==> src/rtl/hall_call_dispatcher.sv <==
// Latches shared hall calls and assigns each to the nearer of two cars.
// Ties alternate between cars. An assignment clears when its car stops at that floor.
module hall_call_dispatcher #(
    parameter int unsigned NUM_FLOORS = 6,
    parameter int unsigned POS_W      = 4
) (
    input  logic                    clk,
    input  logic                    rst,
    input  logic [NUM_FLOORS-1:0]   hall_call,
    input  logic [2*POS_W-1:0]      half_elevatorPositions,
    input  logic [1:0]              door_open,
    output logic [2*NUM_FLOORS-1:0] FloorsRequested,
    output logic [NUM_FLOORS-1:0]   pending,
    output logic                    busy
);

    localparam int unsigned IDX_W   = (NUM_FLOORS > 1) ? $clog2(NUM_FLOORS) : 1;
    localparam int unsigned DIST_W  = POS_W + 1;
    localparam int unsigned MAX_POS = 2 * (NUM_FLOORS - 1);
    localparam logic [IDX_W-1:0] LAST_IDX = IDX_W'(NUM_FLOORS - 1);

    typedef enum logic [1:0] {ST_IDLE, ST_SCAN, ST_ASSIGN} state_t;

    state_t                state_q, state_d;
    logic [IDX_W-1:0]      idx_q, idx_d;
    logic                  tie_pref_q, tie_pref_d;
    logic [NUM_FLOORS-1:0] pending_q, pending_d;
    logic [NUM_FLOORS-1:0] req_l_q, req_l_d;
    logic [NUM_FLOORS-1:0] req_r_q, req_r_d;
    logic                  busy_q, busy_d;

    logic [POS_W-1:0]      pos_l, pos_r, sat_l, sat_r;
    logic [DIST_W-1:0]     tgt, dist_l, dist_r;
    logic [NUM_FLOORS-1:0] stop_l, stop_r, sel_vec;
    logic                  tie, pick_left, pend_at_idx, idx_last;

    // Distance of each car to the floor under the scan pointer, and stop masks
    always_comb begin
        pos_l  = half_elevatorPositions[2*POS_W-1:POS_W];
        pos_r  = half_elevatorPositions[POS_W-1:0];
        sat_l  = (pos_l > POS_W'(MAX_POS)) ? POS_W'(MAX_POS) : pos_l;
        sat_r  = (pos_r > POS_W'(MAX_POS)) ? POS_W'(MAX_POS) : pos_r;
        tgt    = DIST_W'({idx_q, 1'b0});
        dist_l = (DIST_W'(sat_l) >= tgt) ? DIST_W'(sat_l) - tgt : tgt - DIST_W'(sat_l);
        dist_r = (DIST_W'(sat_r) >= tgt) ? DIST_W'(sat_r) - tgt : tgt - DIST_W'(sat_r);
        tie       = (dist_l == dist_r);
        pick_left = tie ? tie_pref_q : (dist_l < dist_r);
        sel_vec     = NUM_FLOORS'(1) << idx_q;
        pend_at_idx = |(pending_q & sel_vec);
        idx_last    = (idx_q == LAST_IDX);
        stop_l = '0;
        stop_r = '0;
        // Odd half-floor positions are between floors and never clear anything
        for (int f = 0; f < NUM_FLOORS; f++) begin
            stop_l[f] = door_open[1] && !pos_l[0] && (pos_l[POS_W-1:1] == (POS_W-1)'(f));
            stop_r[f] = door_open[0] && !pos_r[0] && (pos_r[POS_W-1:1] == (POS_W-1)'(f));
        end
    end

    // State register and datapath flops
    always_ff @(posedge clk) begin
        if (rst) begin
            state_q    <= ST_IDLE;
            idx_q      <= '0;
            tie_pref_q <= 1'b0;
            pending_q  <= '0;
            req_l_q    <= '0;
            req_r_q    <= '0;
            busy_q     <= 1'b0;
        end else begin
            state_q    <= state_d;
            idx_q      <= idx_d;
            tie_pref_q <= tie_pref_d;
            pending_q  <= pending_d;
            req_l_q    <= req_l_d;
            req_r_q    <= req_r_d;
            busy_q     <= busy_d;
        end
    end

    // Next-state logic
    always_comb begin
        state_d = state_q;
        case (state_q)
            ST_IDLE:   if (|pending_q) state_d = ST_SCAN;
            ST_SCAN: begin
                if (pend_at_idx)   state_d = ST_ASSIGN;
                else if (idx_last) state_d = ST_IDLE;
            end
            ST_ASSIGN: state_d = idx_last ? ST_IDLE : ST_SCAN;
            default:   state_d = ST_IDLE;
        endcase
    end

    // Latch, assignment and service-clear logic
    always_comb begin
        idx_d      = idx_q;
        tie_pref_d = tie_pref_q;
        req_l_d    = req_l_q;
        req_r_d    = req_r_q;
        pending_d  = pending_q | (hall_call & ~(req_l_q | req_r_q));
        case (state_q)
            ST_IDLE: idx_d = '0;
            ST_SCAN: begin
                if (!pend_at_idx) idx_d = idx_last ? '0 : idx_q + IDX_W'(1);
            end
            ST_ASSIGN: begin
                pending_d = pending_d & ~sel_vec;
                if (pick_left) req_l_d = req_l_d | sel_vec;
                else           req_r_d = req_r_d | sel_vec;
                if (tie) tie_pref_d = ~tie_pref_q;
                idx_d = idx_last ? '0 : idx_q + IDX_W'(1);
            end
            default: idx_d = '0;
        endcase
        // A stopped car clears its own floor; this also covers a call served on arrival
        req_l_d = req_l_d & ~stop_l;
        req_r_d = req_r_d & ~stop_r;
        busy_d  = (state_d != ST_IDLE);
    end

    assign FloorsRequested = {req_l_q, req_r_q};
    assign pending         = pending_q;
    assign busy            = busy_q;

endmodule
==> config.mk <==
export PLATFORM = asap7
export DESIGN_NAME = hall_call_dispatcher
export DESIGN_NICKNAME = d
export VERILOG_FILES = /design/src/rtl/hall_call_dispatcher.sv
export SDC_FILE = /design/constraint.sdc
export NUM_CORES = 1
export LEC_CHECK = 0
export BUFFER_PORTS_ARGS = -buffer_cell BUFx2_ASAP7_75t_R
export CAP_MARGIN = 0
export CORE_ASPECT_RATIO = 0.6
export CORE_MARGIN = 1.5
export CORE_UTILIZATION = 30
export CORNER = BC
export CTS_BUF_LIST = BUFx8_ASAP7_75t_R
export CTS_CLUSTER_DIAMETER = 25
export DETAILED_ROUTE_END_ITERATION = 6
export PLACE_DENSITY = 0.53
export REMOVE_ABC_BUFFERS = 1
export SLEW_MARGIN = 10
export SYNTH_ARGS = -nofsm -noshare
export SYNTH_HDL_FRONTEND = slang
export SYNTH_SLANG_ARGS = --single-unit
==> constraint.sdc <==
# times in ps, capacitances in fF
create_clock -name clk -period 330 [get_ports clk]
set_input_delay 33 -clock clk [delete_from_list [all_inputs] [get_ports clk]]
set_output_delay 33 -clock clk [all_outputs]
set_load 3 [all_outputs]
# After elaboration in Yosys (flattened, before gate mapping)

Index checks and enable logic that the tools add are counted.

Word-level logic and storage cells: 88
Memories: 0
Memory bits (writable): 0
Input port bits: 18
Memory bits (read-only): 0
Bits in latches: 0
Output and inout bits: 19
Register bits: 25

Shift-type cells: 1
Bitwise logic cells: 14
Multiply operators: 0
Equal/unequal tests: 15
Muxes and demuxes: 18
$add $sub $neg: 5
Reduce and logical (&&, ||, !) cells: 23
Divide/modulo/power cells: 0
Order comparisons: 5

Operators by type and width:

| operator                                                               | number |
|---|---|
| 6-bit AND                                                              | 5 |
| 6-bit two-way mux                                                      | 5 |
| 6-bit inverter                                                         | 4 |
| 6-bit bitwise OR                                                       | 4 |
| 4-bit by 4-bit subtractor with 5-bit output                            | 4 |
| 3-bit equality test (second input constant)                            | 5 |
| 1-bit logical AND                                                      | 14 |
| 3-bit by 2-bit equality test with 1-bit output (second input constant) | 4 |
| 6-bit OR reduction                                                     | 2 |
| 5-bit two-way mux                                                      | 2 |
| 4-bit >= comparator                                                    | 2 |
| 4-bit greater-than comparator (second input constant)                  | 2 |
| 4-bit two-way mux                                                      | 2 |
| 3-bit by 1-bit equality test with 1-bit output (second input constant) | 2 |
| 3-bit logical NOT                                                      | 2 |
| 2-bit two-way mux                                                      | 3 |
| 3-bit two-way mux                                                      | 2 |
| 2-bit one-hot mux with 3 select lines                                  | 1 |
| 3-bit one-hot mux with 2 select lines                                  | 1 |
| 1-bit by 3-bit << shifter with 6-bit output (first input constant)     | 1 |
| 5-bit equality test                                                    | 1 |
| 5-bit less-than comparator                                             | 1 |
| 3-bit by 1-bit adder with 3-bit output (second input constant)         | 1 |
| 2-bit by 1-bit equality test with 1-bit output (second input constant) | 1 |
| other kinds (8)                                                        | 10 |

# Logic depth before layout (Yosys ltp)

Gate-level depths: netlist of run 1.

Word-level depth: 9
Depth in mapped cells: 13

# Worst setup path after synthesis of run 1

No wires, ideal clock.

Path kind: reg-to-reg
Start: register idx_q[0]
End: register req_l_q[2]
Cell stages (with the launch flop): 12
Path buffers: 1
Clock period less this slack: 307.4 ps
Arrival time: 297.3 ps
Setup slack: 22.6 ps
Cell sequence: DFFHQNx1 > INVx1 > AND2x4 > FAx1 > OR2x2 > NOR3x1 > AO221x1 > AO211x2 > OA21x2 > BUFx6f > OA211x2 > OA211x2

Longest elaborated chain between the ends: 7

Ends and longest elaborated chain:

| what                                                                | RTL line | RTL |
|---|---|---|
| from (decl)                                                         | 25       | `logic [IDX_W-1:0] idx_q, idx_d;` |
| from (signal assigned)                                              | 72       | `idx_q <= idx_d;` |
| 4-bit by 4-bit subtractor with 5-bit output (tied with other cells) | 44       | `dist_l = (DIST_W'(sat_l) >= tgt) ? DIST_W'(sat_l) - tgt : tgt - DIST_W'(sat_l);` |
| 5-bit two-way mux (on tied branches)                                | 44, 45   |  |
| 5-bit less-than comparator or 5-bit equality test (tied branches)   | 47, 46   |  |
| 1-bit two-way mux                                                   | 47       | `pick_left = tie ? tie_pref_q : (dist_l < dist_r);` |
| 6-bit two-way mux (*)                                               | 109      | `if (pick_left) req_l_d = req_l_d \| sel_vec;` |
| 6-bit two-way mux (*)                                               | 102      | `case (state_q)` |
| 6-bit AND (*)                                                       | 117      | `req_l_d = req_l_d & ~stop_l;` |
| to (signal assigned)                                                | 75       | `req_l_q <= req_l_d;` |
| to (decl)                                                           | 28       | `logic [NUM_FLOORS-1:0] req_l_q, req_l_d;` |

Every way passes the cells marked *; elsewhere a longest branch is shown, timed or not.
A chain may end at the register's enable or synchronous reset.

# Worst setup path in the final report of run 1

Start: register idx_q[0]
End: register req_l_q[0]

The elaborated chain is that of the path after synthesis.

==> results of run 1 <==
logic make-up after synthesis:
logic type      after synthesis  synth area share
flops                        25            0.2413
buf+inv                      56            0.1110
xor+xnor                      7           0.03861
fa+ha+maj                     8           0.04440
compound gates               69            0.2751
simple gates                 94            0.2896
stage by stage:
stage                     utilization  TNS [ps]  instance area, um^2  hold WS [ps]  setup slack [ps]
after floorplan                     -    -17.91                28.81         27.73            -3.582
after global placement         0.3443         0                33.59         48.78             32.57
after detailed placement       0.3443         0                33.59         49.60             31.03
after CTS                      0.3503         0                34.18         14.94             43.23
after global routing           0.3503         0                34.18         15.24             32.87
final                          0.3503         0                34.18         14.87             42.06
Yosys cell counts, types with 3 or more instances:
cell,number
FAx1_ASAP7_75t_R,4
BUFx6f_ASAP7_75t_R,4
AND4x1_ASAP7_75t_R,5
OR2x2_ASAP7_75t_R,5
NAND2x1_ASAP7_75t_R,21
XNOR2x2_ASAP7_75t_R,3
MAJx2_ASAP7_75t_R,4
BUFx2_ASAP7_75t_R,6
INVx2_ASAP7_75t_R,3
OA21x2_ASAP7_75t_R,12
INVx1_ASAP7_75t_R,37
AO21x1_ASAP7_75t_R,14
OAI21x1_ASAP7_75t_R,6
NOR2x1_ASAP7_75t_R,11
AND3x1_ASAP7_75t_R,19
BUFx3_ASAP7_75t_R,3
AOI21x1_ASAP7_75t_R,4
AND2x2_ASAP7_75t_R,9
OR3x1_ASAP7_75t_R,12
OR5x1_ASAP7_75t_R,4
DFFHQNx1_ASAP7_75t_R,25
OA22x2_ASAP7_75t_R,8
OA211x2_ASAP7_75t_R,14
final timing paths:
| kind | end | from | slack [ps] | depth (start not counted) |
|---|---|---|---|---|
| max | req_l_q[0] | idx_q[0] | 42 | 10 |
| min | busy | rst | 15 | 2 |
| max reg2reg | req_l_q[0] | idx_q[0] | 42 | 10 |
| min reg2reg | req_r_q[3] | req_r_q[3] | 50 | 2 |
area by class of cell:
class / instances / area [um^2]
Fill cell: 490 / 63.39
Multi-Input combinational cell: 178 / 19.57
Sequential cell: 25 / 7.290
Timing Repair Buffer: 42 / 3.149
Inverter: 42 / 1.954
Tap cell: 56 / 1.633
Clock buffer: 3 / 0.5249
Clock inverter: 1 / 0.05832
state kept, by name, indices dropped and copies added, names as in the netlist:
signal,flops
busy,1
idx_q,3
pending,6
req_l_q,6
req_r_q,6
state_q,2
tie_pref_q,1
routing by layer:
layer  global-route usage  vias up  wire [um]
M7                      0        -          0
M1                      -      946          -
M3                0.09169      138        315
M6                      0        0          0
M4                0.01841       30         64
M2                 0.1361     1320        333
M5               0.009680        0         22
report_power, final:
group	switching, uW	internal (uW)	leakage (uW)	total (uW)
sequential	5.80	123	0.00406	128
clock	38.4	42.4	0.000489	80.8
combinational	77.3	60.3	0.0173	138
==> reports/metrics.yaml, run 1 <==
yosys:
  ys_dominant_reg_cell: "DFFHQNx1_ASAP7_75t_R"
  yosys_register_bits: 25
  library_cell_with_the_largest_summed_area_after_synthesis: "DFFHQNx1_ASAP7_75t_R"
  synth-async-reset-ratio: 0
  synth_sequential_area_ratio: 0.2413
  synthesis.area_um2: 30.21
  synth_top_cells_by_area: "DFFHQNx1_ASAP7_75t_R 24%, NAND2x1_ASAP7_75t_R 6.1%, AND3x1_ASAP7_75t_R 5.5%, OA211x2_ASAP7_75t_R 5.4%, INVx1_ASAP7_75t_R 5.4%"
  yosysWarnings: 1
  syn_inst_count: 259
  synth_unique_cells: 45
  yosys.area.top_type_share: 0.2413
  postSynthAreaPerCell_um2: 0.1166
critical_path:
  cp.required_ps: 365
  arrival_time_at_the_worst_endpoint_ps: 323
  timing.setup.critical_path_class: "reg2reg"
  crit_path_top_delay_cell: "DFFHQNx1_ASAP7_75t_R"
  crit_path_max_fanout: 12
  critical_path.n_buffers_inverters: 2
  startpoint_type: "flop"
  crit_path_end_kind: "flop"
  slowest_delay_ps: 57
  cp_top_family: "compound AO/OA/AOI/OAI gates"
  path_cells: "INVx1 -> AND2x4 -> FAx1 -> INVx1 -> OA21x2 -> AO221x1 -> AO211x2 -> OA21x2 -> OA211x2 -> OA211x2"
clocking:
  number_of_buffers_between_clock_root_and_the_deepest_sink: 2
  cts_max_level: 1
  post-cts-setup-buffers: 0
  cts_buffers: 3
  cts_resized: 0
  clock_tree_from_tritoncts: "built"
  clk_transition_reported_paths_ps: 14
  number_of_hold_buffers_added_after_cts: 0
  clk-insertion-delay-late_ps: 36
  cts.root.buffer_cell: "BUFx8_ASAP7_75t_R"
  clock_net_sink_count: 25
routing:
  routed_wirelength_um: 735
  post-route-drc-count: 0
  vias_per_cell: 7.014
  mean_routed_wirelength_per_cell_um: 2.118
  ant_nets: 0
  drt_iter0_drc: 59
  dr_total_vias: 2434
  first_pass_iters: 3
pwr:
  power.leakage_uw: 0.02184
  vdd.ir_drop.worst_uv: 2951
  power-per-cell-area_nw_per_um2: 10150
  total_power_uw: 346.8
place:
  gpl_congestion: 0.5689
  dpl.cell_count: 343
  port-buffer-count: 36
  hpwl_um: 593
floorplan:
  die_width_um: 15.95
  fp.dieArea_um2: 171.9
  die_height_um: 10.77
  initial_core_util: 0.3096
  ios: 37
  design.core.area_um2: 97.57
  floorplan.rows: 28
final_layout:
  commonest_non_fill_non_tap_cells_in_the_layout: "37 x INVx1_ASAP7_75t_R, 36 x BUFx2_ASAP7_75t_R, 25 x DFFHQNx1_ASAP7_75t_R"
  syn2layout_area_growth_pct: 13.13
  num-nets-final: 314
  post_route_cells_drive_above_1_share: 0.3986
  antenna-diode-count: 0
  final_common_cell: "INVx1_ASAP7_75t_R"
  final_cells: 347
grt:
  wire_length_of_the_first_global_routing_pass_um: 1137
  grt.total_usage: 0.05277
  global_route_congestion_overflow_total: 0
  first_global_vias: 2172
  pin_count_of_the_biggest_net_entering_global_routing: 16
sta:
  worst_slew_pin_slew_ps: 82.09
  finClkSkew_ps: 2.195
  slew-limit-headroom: 0.7435
  finalCritPeriodShare: 0.8725
  fmax_mhz: 3473
  post-route-min-period_ps: 287.9
  setup_viol: 0
  slew_violations: 0
  setup_repair_after_global_routing_missed_its_margin: "no"
  hold_fails_final_rpt: 0
worst_hold_path:
  holdCritPathClass: "in2reg"
status:
  outcome: "finished, final reports clean"
flow_run:
  cap_viol_max_count: 0
(Power assumes the default switching activity.)
==> run 2: changes to the inputs <==
- MAX_ROUTING_LAYER: default -> M5
==> run 2 against run 1 <==
Net effect:
- via count is 1.1% lower
- sequential share of layout area hardly changed
- die area stayed put
- non-clock buffer count stayed put
- total power is 1.1% higher
- register-to-register slack hardly changed
- hold slack worse by 0.49 ps
- flip-flop and latch count stayed put
- clock skew is 0.88 ps higher
- critical endpoint unchanged
==> reports/metrics.yaml, run 2 (synthesized netlist as in run 1, its figures left out) <==
sta:
  slew-limit-headroom: 0.7417
  finalCritPeriodShare: 0.8697
  worst_slew_pin_slew_ps: 82.65
  hold_slack_ps: 14.38
  slew_violations: 0
  finClkSkew_ps: 3.077
  fmax_mhz: 3485
  setup_repair_after_global_routing_missed_its_margin: "no"
  post-route-min-period_ps: 287.0
  setup_viol: 0
  hold_fails_final_rpt: 0
worst_hold_path:
  holdCritPathClass: "in2reg"
clocking:
  cts_max_level: 1
  clk_transition_reported_paths_ps: 15
  clock_net_sink_count: 25
  cts_resized: 0
  clk-insertion-delay-late_ps: 37
  cts_buffers: 3
  clock_tree_from_tritoncts: "built"
  number_of_buffers_between_clock_root_and_the_deepest_sink: 2
  cts.root.buffer_cell: "BUFx8_ASAP7_75t_R"
  post-cts-setup-buffers: 0
  number_of_hold_buffers_added_after_cts: 0
floorplan:
  die_height_um: 10.77
  fp.dieArea_um2: 171.9
  ios: 37
  floorplan.rows: 28
  initial_core_util: 0.3096
  design.core.area_um2: 97.57
  die_width_um: 15.95
grt:
  pin_count_of_the_biggest_net_entering_global_routing: 16
  global_route_congestion_overflow_total: 0
  grtUsagem3: 0.09390
  first_global_vias: 2264
  globalRoutem2Util: 0.1294
  grt_most_used_layer: "M2"
  globalRoutem4Util: 0.02051
  wire_length_of_the_first_global_routing_pass_um: 1128
  grt.total_usage: 0.06874
critical_path:
  cp.required_ps: 359
  startpoint_type: "flop"
  cp_top_family: "compound AO/OA/AOI/OAI gates"
  arrival_time_at_the_worst_endpoint_ps: 316
  crit_path_max_fanout: 12
  crit_path_end_kind: "flop"
  timing.setup.critical_path_class: "reg2reg"
  slowest_delay_ps: 55
  path_cells: "BUFx3 -> FAx1 -> XNOR2x1 -> XNOR2x1 -> AO221x1 -> AO211x2 -> OA21x2 -> OA211x2 -> OA211x2"
  critical_path.n_buffers_inverters: 1
  crit_path_top_delay_cell: "DFFHQNx1_ASAP7_75t_R"
routing:
  vias_per_cell: 6.937
  post-route-drc-count: 0
  mean_routed_wirelength_per_cell_um: 2.115
  first_pass_iters: 4
  drt_iter0_drc: 65
  dr_total_vias: 2407
  ant_nets: 0
  routed_wirelength_um: 734
pwr:
  vdd.ir_drop.worst_uv: 3094
  power-per-cell-area_nw_per_um2: 10250
  total_power_uw: 350.8
  power.leakage_uw: 0.02187
final_layout:
  num-nets-final: 314
  syn2layout_area_growth_pct: 13.22
  antenna-diode-count: 0
  final_common_cell: "INVx1_ASAP7_75t_R"
  post_route_cells_drive_above_1_share: 0.3986
  commonest_non_fill_non_tap_cells_in_the_layout: "37 x INVx1_ASAP7_75t_R, 36 x BUFx2_ASAP7_75t_R, 25 x DFFHQNx1_ASAP7_75t_R"
  final_cells: 347
place:
  dpl.cell_count: 343
  gpl_congestion: 0.6224
  hpwl_um: 593.8
  port-buffer-count: 36
status:
  outcome: "finished, final reports clean"
flow_run:
  cap_viol_max_count: 0
-- run 2: changes by cell type in the layout (fill, tap and decap cells not counted) --
cell / delta
INVx2_ASAP7_75t_R: -1
INVx4_ASAP7_75t_R: +1
-- run 2: where the power goes --
group          switching [uW]  internal, uW
Combinational            77.4          60.3
Clock                    41.7          43.4
Sequential               5.63           122
-- run 2: final timing paths --
| path | startpoint | to | slack, ps | depth (start not counted) |
|---|---|---|---|---|
| max | idx_q[0] | req_l_q[0] | 43 | 9 |
| min | rst | busy | 14 | 2 |
| max reg2reg | idx_q[0] | req_l_q[0] | 43 | 9 |
| min reg2reg | req_r_q[3] | req_r_q[3] | 49 | 2 |
-- run 2: area by class of cell --
| type | count | area, um^2 |
|---|---|---|
| inverters | 42 | 1.954 |
| flip-flops and latches | 25 | 7.290 |
| repair buffers | 42 | 3.149 |
| fillers | 499 | 63.36 |
| multi-input cells | 178 | 19.57 |
| clock inverters | 1 | 0.08748 |
| clock buffers | 3 | 0.5249 |
| well taps | 56 | 1.633 |
-- run 2: worst reg2reg max path, delay by kind of cell, from the launching register on --
kind,cells,stage delay [ps]
DFF,1,55
buffers and inverters,1,30
adders and majority gates,1,23
AOI/OAI and AO/OA,5,131
xor gates and xnor gates,2,42
-- run 2: per-stage QoR --
step             util  area [um^2]  setup TNS, ps  worst slack (ps)
2_1_floorplan       -        28.81         -17.91            -3.582
3_3_place_gp   0.3443        33.59              0             32.55
3_5_place_dp   0.3443        33.59              0             31.83
4_1_cts        0.3506        34.20              0             43.44
5_1_grt        0.3506        34.20              0             35.24
6_report       0.3506        34.20              0             43.01
-- run 2: routing by layer --
layer  routed length (um)  up-vias
M6                      0        0
M2                    329     1290
M3                    308      140
M5                     29        0
M7                      0        -
M1                      -      947
M4                     66       30
==> run 3: changes to the inputs <==
- CORE_UTILIZATION: 30 -> 45
- PLACE_DENSITY: 0.53 -> 0.71
==> run 3 against run 2 <==
Net effect:
- sequential power hardly changed
- critical path type unchanged
- non-clock buffer count is the same
- final area shrank 0.85%
- highest routed layer unchanged
- largest cell class unchanged
- clock power is 2.5% lower
- largest power group unchanged
- register-to-register slack improved by 3 ps
- total power shrank 0.70%
==> reports/metrics.yaml, run 3 (synthesized netlist as in run 1, its figures left out) <==
routing:
  first_pass_iters: 2
  vias_per_cell: 7.249
  routed_wirelength_um: 686
  dr_total_vias: 2443
  ant_nets: 0
  mean_routed_wirelength_per_cell_um: 2.036
  post-route-drc-count: 0
  drt_iter0_drc: 72
flow_run:
  cap_viol_max_count: 0
floorplan:
  die_width_um: 13.58
  floorplan.rows: 23
  ios: 37
  die_height_um: 9.346
  design.core.area_um2: 65.39
  fp.dieArea_um2: 126.9
  initial_core_util: 0.4620
place:
  dpl_cell_area_um2: 33.30
  hpwl_um: 559.9
  gpl_congestion: 0.6254
  port-buffer-count: 36
clocking:
  clk_transition_reported_paths_ps: 15
  cts_max_level: 1
  cts_resized: 0
  clk-insertion-delay-late_ps: 36
  post-cts-setup-buffers: 0
  clock_net_sink_count: 25
  number_of_hold_buffers_added_after_cts: 0
  number_of_buffers_between_clock_root_and_the_deepest_sink: 2
  clock_tree_from_tritoncts: "built"
  cts.root.buffer_cell: "BUFx8_ASAP7_75t_R"
  cts_buffers: 3
pwr:
  total_power_uw: 348.3
  vdd.ir_drop.worst_uv: 5140
  power-per-cell-area_nw_per_um2: 10270
  power.leakage_uw: 0.02187
final_layout:
  syn2layout_area_growth_pct: 12.26
  commonest_non_fill_non_tap_cells_in_the_layout: "37 x INVx1_ASAP7_75t_R, 36 x BUFx2_ASAP7_75t_R, 25 x DFFHQNx1_ASAP7_75t_R"
  multi_input_comb_area_um2: 19.57
  fill_cells: 365
  num-nets-final: 314
  layout.cell_area.non_filler_um2: 33.91
  antenna-diode-count: 0
  seq_area_um2: 7.290
  post_route_cells_drive_above_1_share: 0.3986
  final_common_cell: "INVx1_ASAP7_75t_R"
critical_path:
  arrival_time_at_the_worst_endpoint_ps: 318
  cp.required_ps: 364
  crit_path_max_fanout: 12
  startpoint_type: "flop"
  timing.setup.critical_path_class: "reg2reg"
  crit_path_end_kind: "flop"
sta:
  setup_repair_after_global_routing_missed_its_margin: "no"
  hold_slack_ps: 14.31
  worst_slew_pin_slew_ps: 84.60
  finClkSkew_ps: 2.080
  fmax_mhz: 3524
  post-route-min-period_ps: 283.8
  tns_ps: 0
  slew-limit-headroom: 0.7356
  setup_viol: 0
  slew_violations: 0
  finalCritPeriodShare: 0.8599
  hold_fails_final_rpt: 0
grt:
  grt.total_usage: 0.08468
  first_global_vias: 2125
  global_route_congestion_overflow_total: 0
  wire_length_of_the_first_global_routing_pass_um: 1072
  pin_count_of_the_biggest_net_entering_global_routing: 16
status:
  outcome: "finished, final reports clean"
worst_hold_path:
  holdCritPathClass: "in2reg"
==> run 3: cell counts in the layout (fill, tap and decap cells not counted) <==
No cell type changed its count.
==> run 3: final cells by class <==
class,count,share of cell area
multi-input cells,178,0.5770
flip-flops and latches,25,0.2150
repair buffers,42,0.09286
inverters,42,0.05761
well taps,46,0.03955
clock buffers,3,0.01548
clock inverters,1,0.002580
==> run 3: path summary, 6_finish.rpt <==
path / from / end / slack, ps / depth (start not counted)
setup / recovery: idx_q[0] / req_l_q[5] / 46 / 10
hold / removal: rst / busy / 14 / 2
setup reg to reg: idx_q[0] / req_l_q[5] / 46 / 10
hold reg to reg: req_r_q[3] / req_r_q[3] / 50 / 2
==> run 3: power breakdown <==
part           leakage, uW  internal (uW)  switching (uW)
registers          0.00406            123            5.78
clock network     0.000522           43.3            39.6
logic               0.0173           60.3            76.8
==> run 3: critical path, stage by stage (launching register included) <==
cell                  delay (ps)
DFFHQNx1_ASAP7_75t_R          57
INVx1_ASAP7_75t_R             17
AND2x4_ASAP7_75t_R            20
FAx1_ASAP7_75t_R              28
OR2x2_ASAP7_75t_R             23
NOR3x1_ASAP7_75t_R            11
AO221x1_ASAP7_75t_R           30
AO211x2_ASAP7_75t_R           22
OA21x2_ASAP7_75t_R            24
OA211x2_ASAP7_75t_R           26
OA211x2_ASAP7_75t_R           22
==> run 3: metal layers <==
metal / routed length [um] / GRT usage / vias to the layer above
M1: - / - / 947
M6: 0 / - / 0
M5: 20 / 0.01471 / 0
M3: 276 / 0.1062 / 178
M7: 0 / - / -
M2: 303 / 0.1816 / 1297
M4: 86 / 0.01581 / 21
==> run 3: through the flow <==
stage            util  setup slack (ps)  std cells
2_1_floorplan       -            -3.582        245
3_3_place_gp   0.5093             36.07        333
3_5_place_dp   0.5093             34.98        333
4_1_cts        0.5186             47.44        337
5_1_grt        0.5186             38.44        337
6_report       0.5186             46.24        337
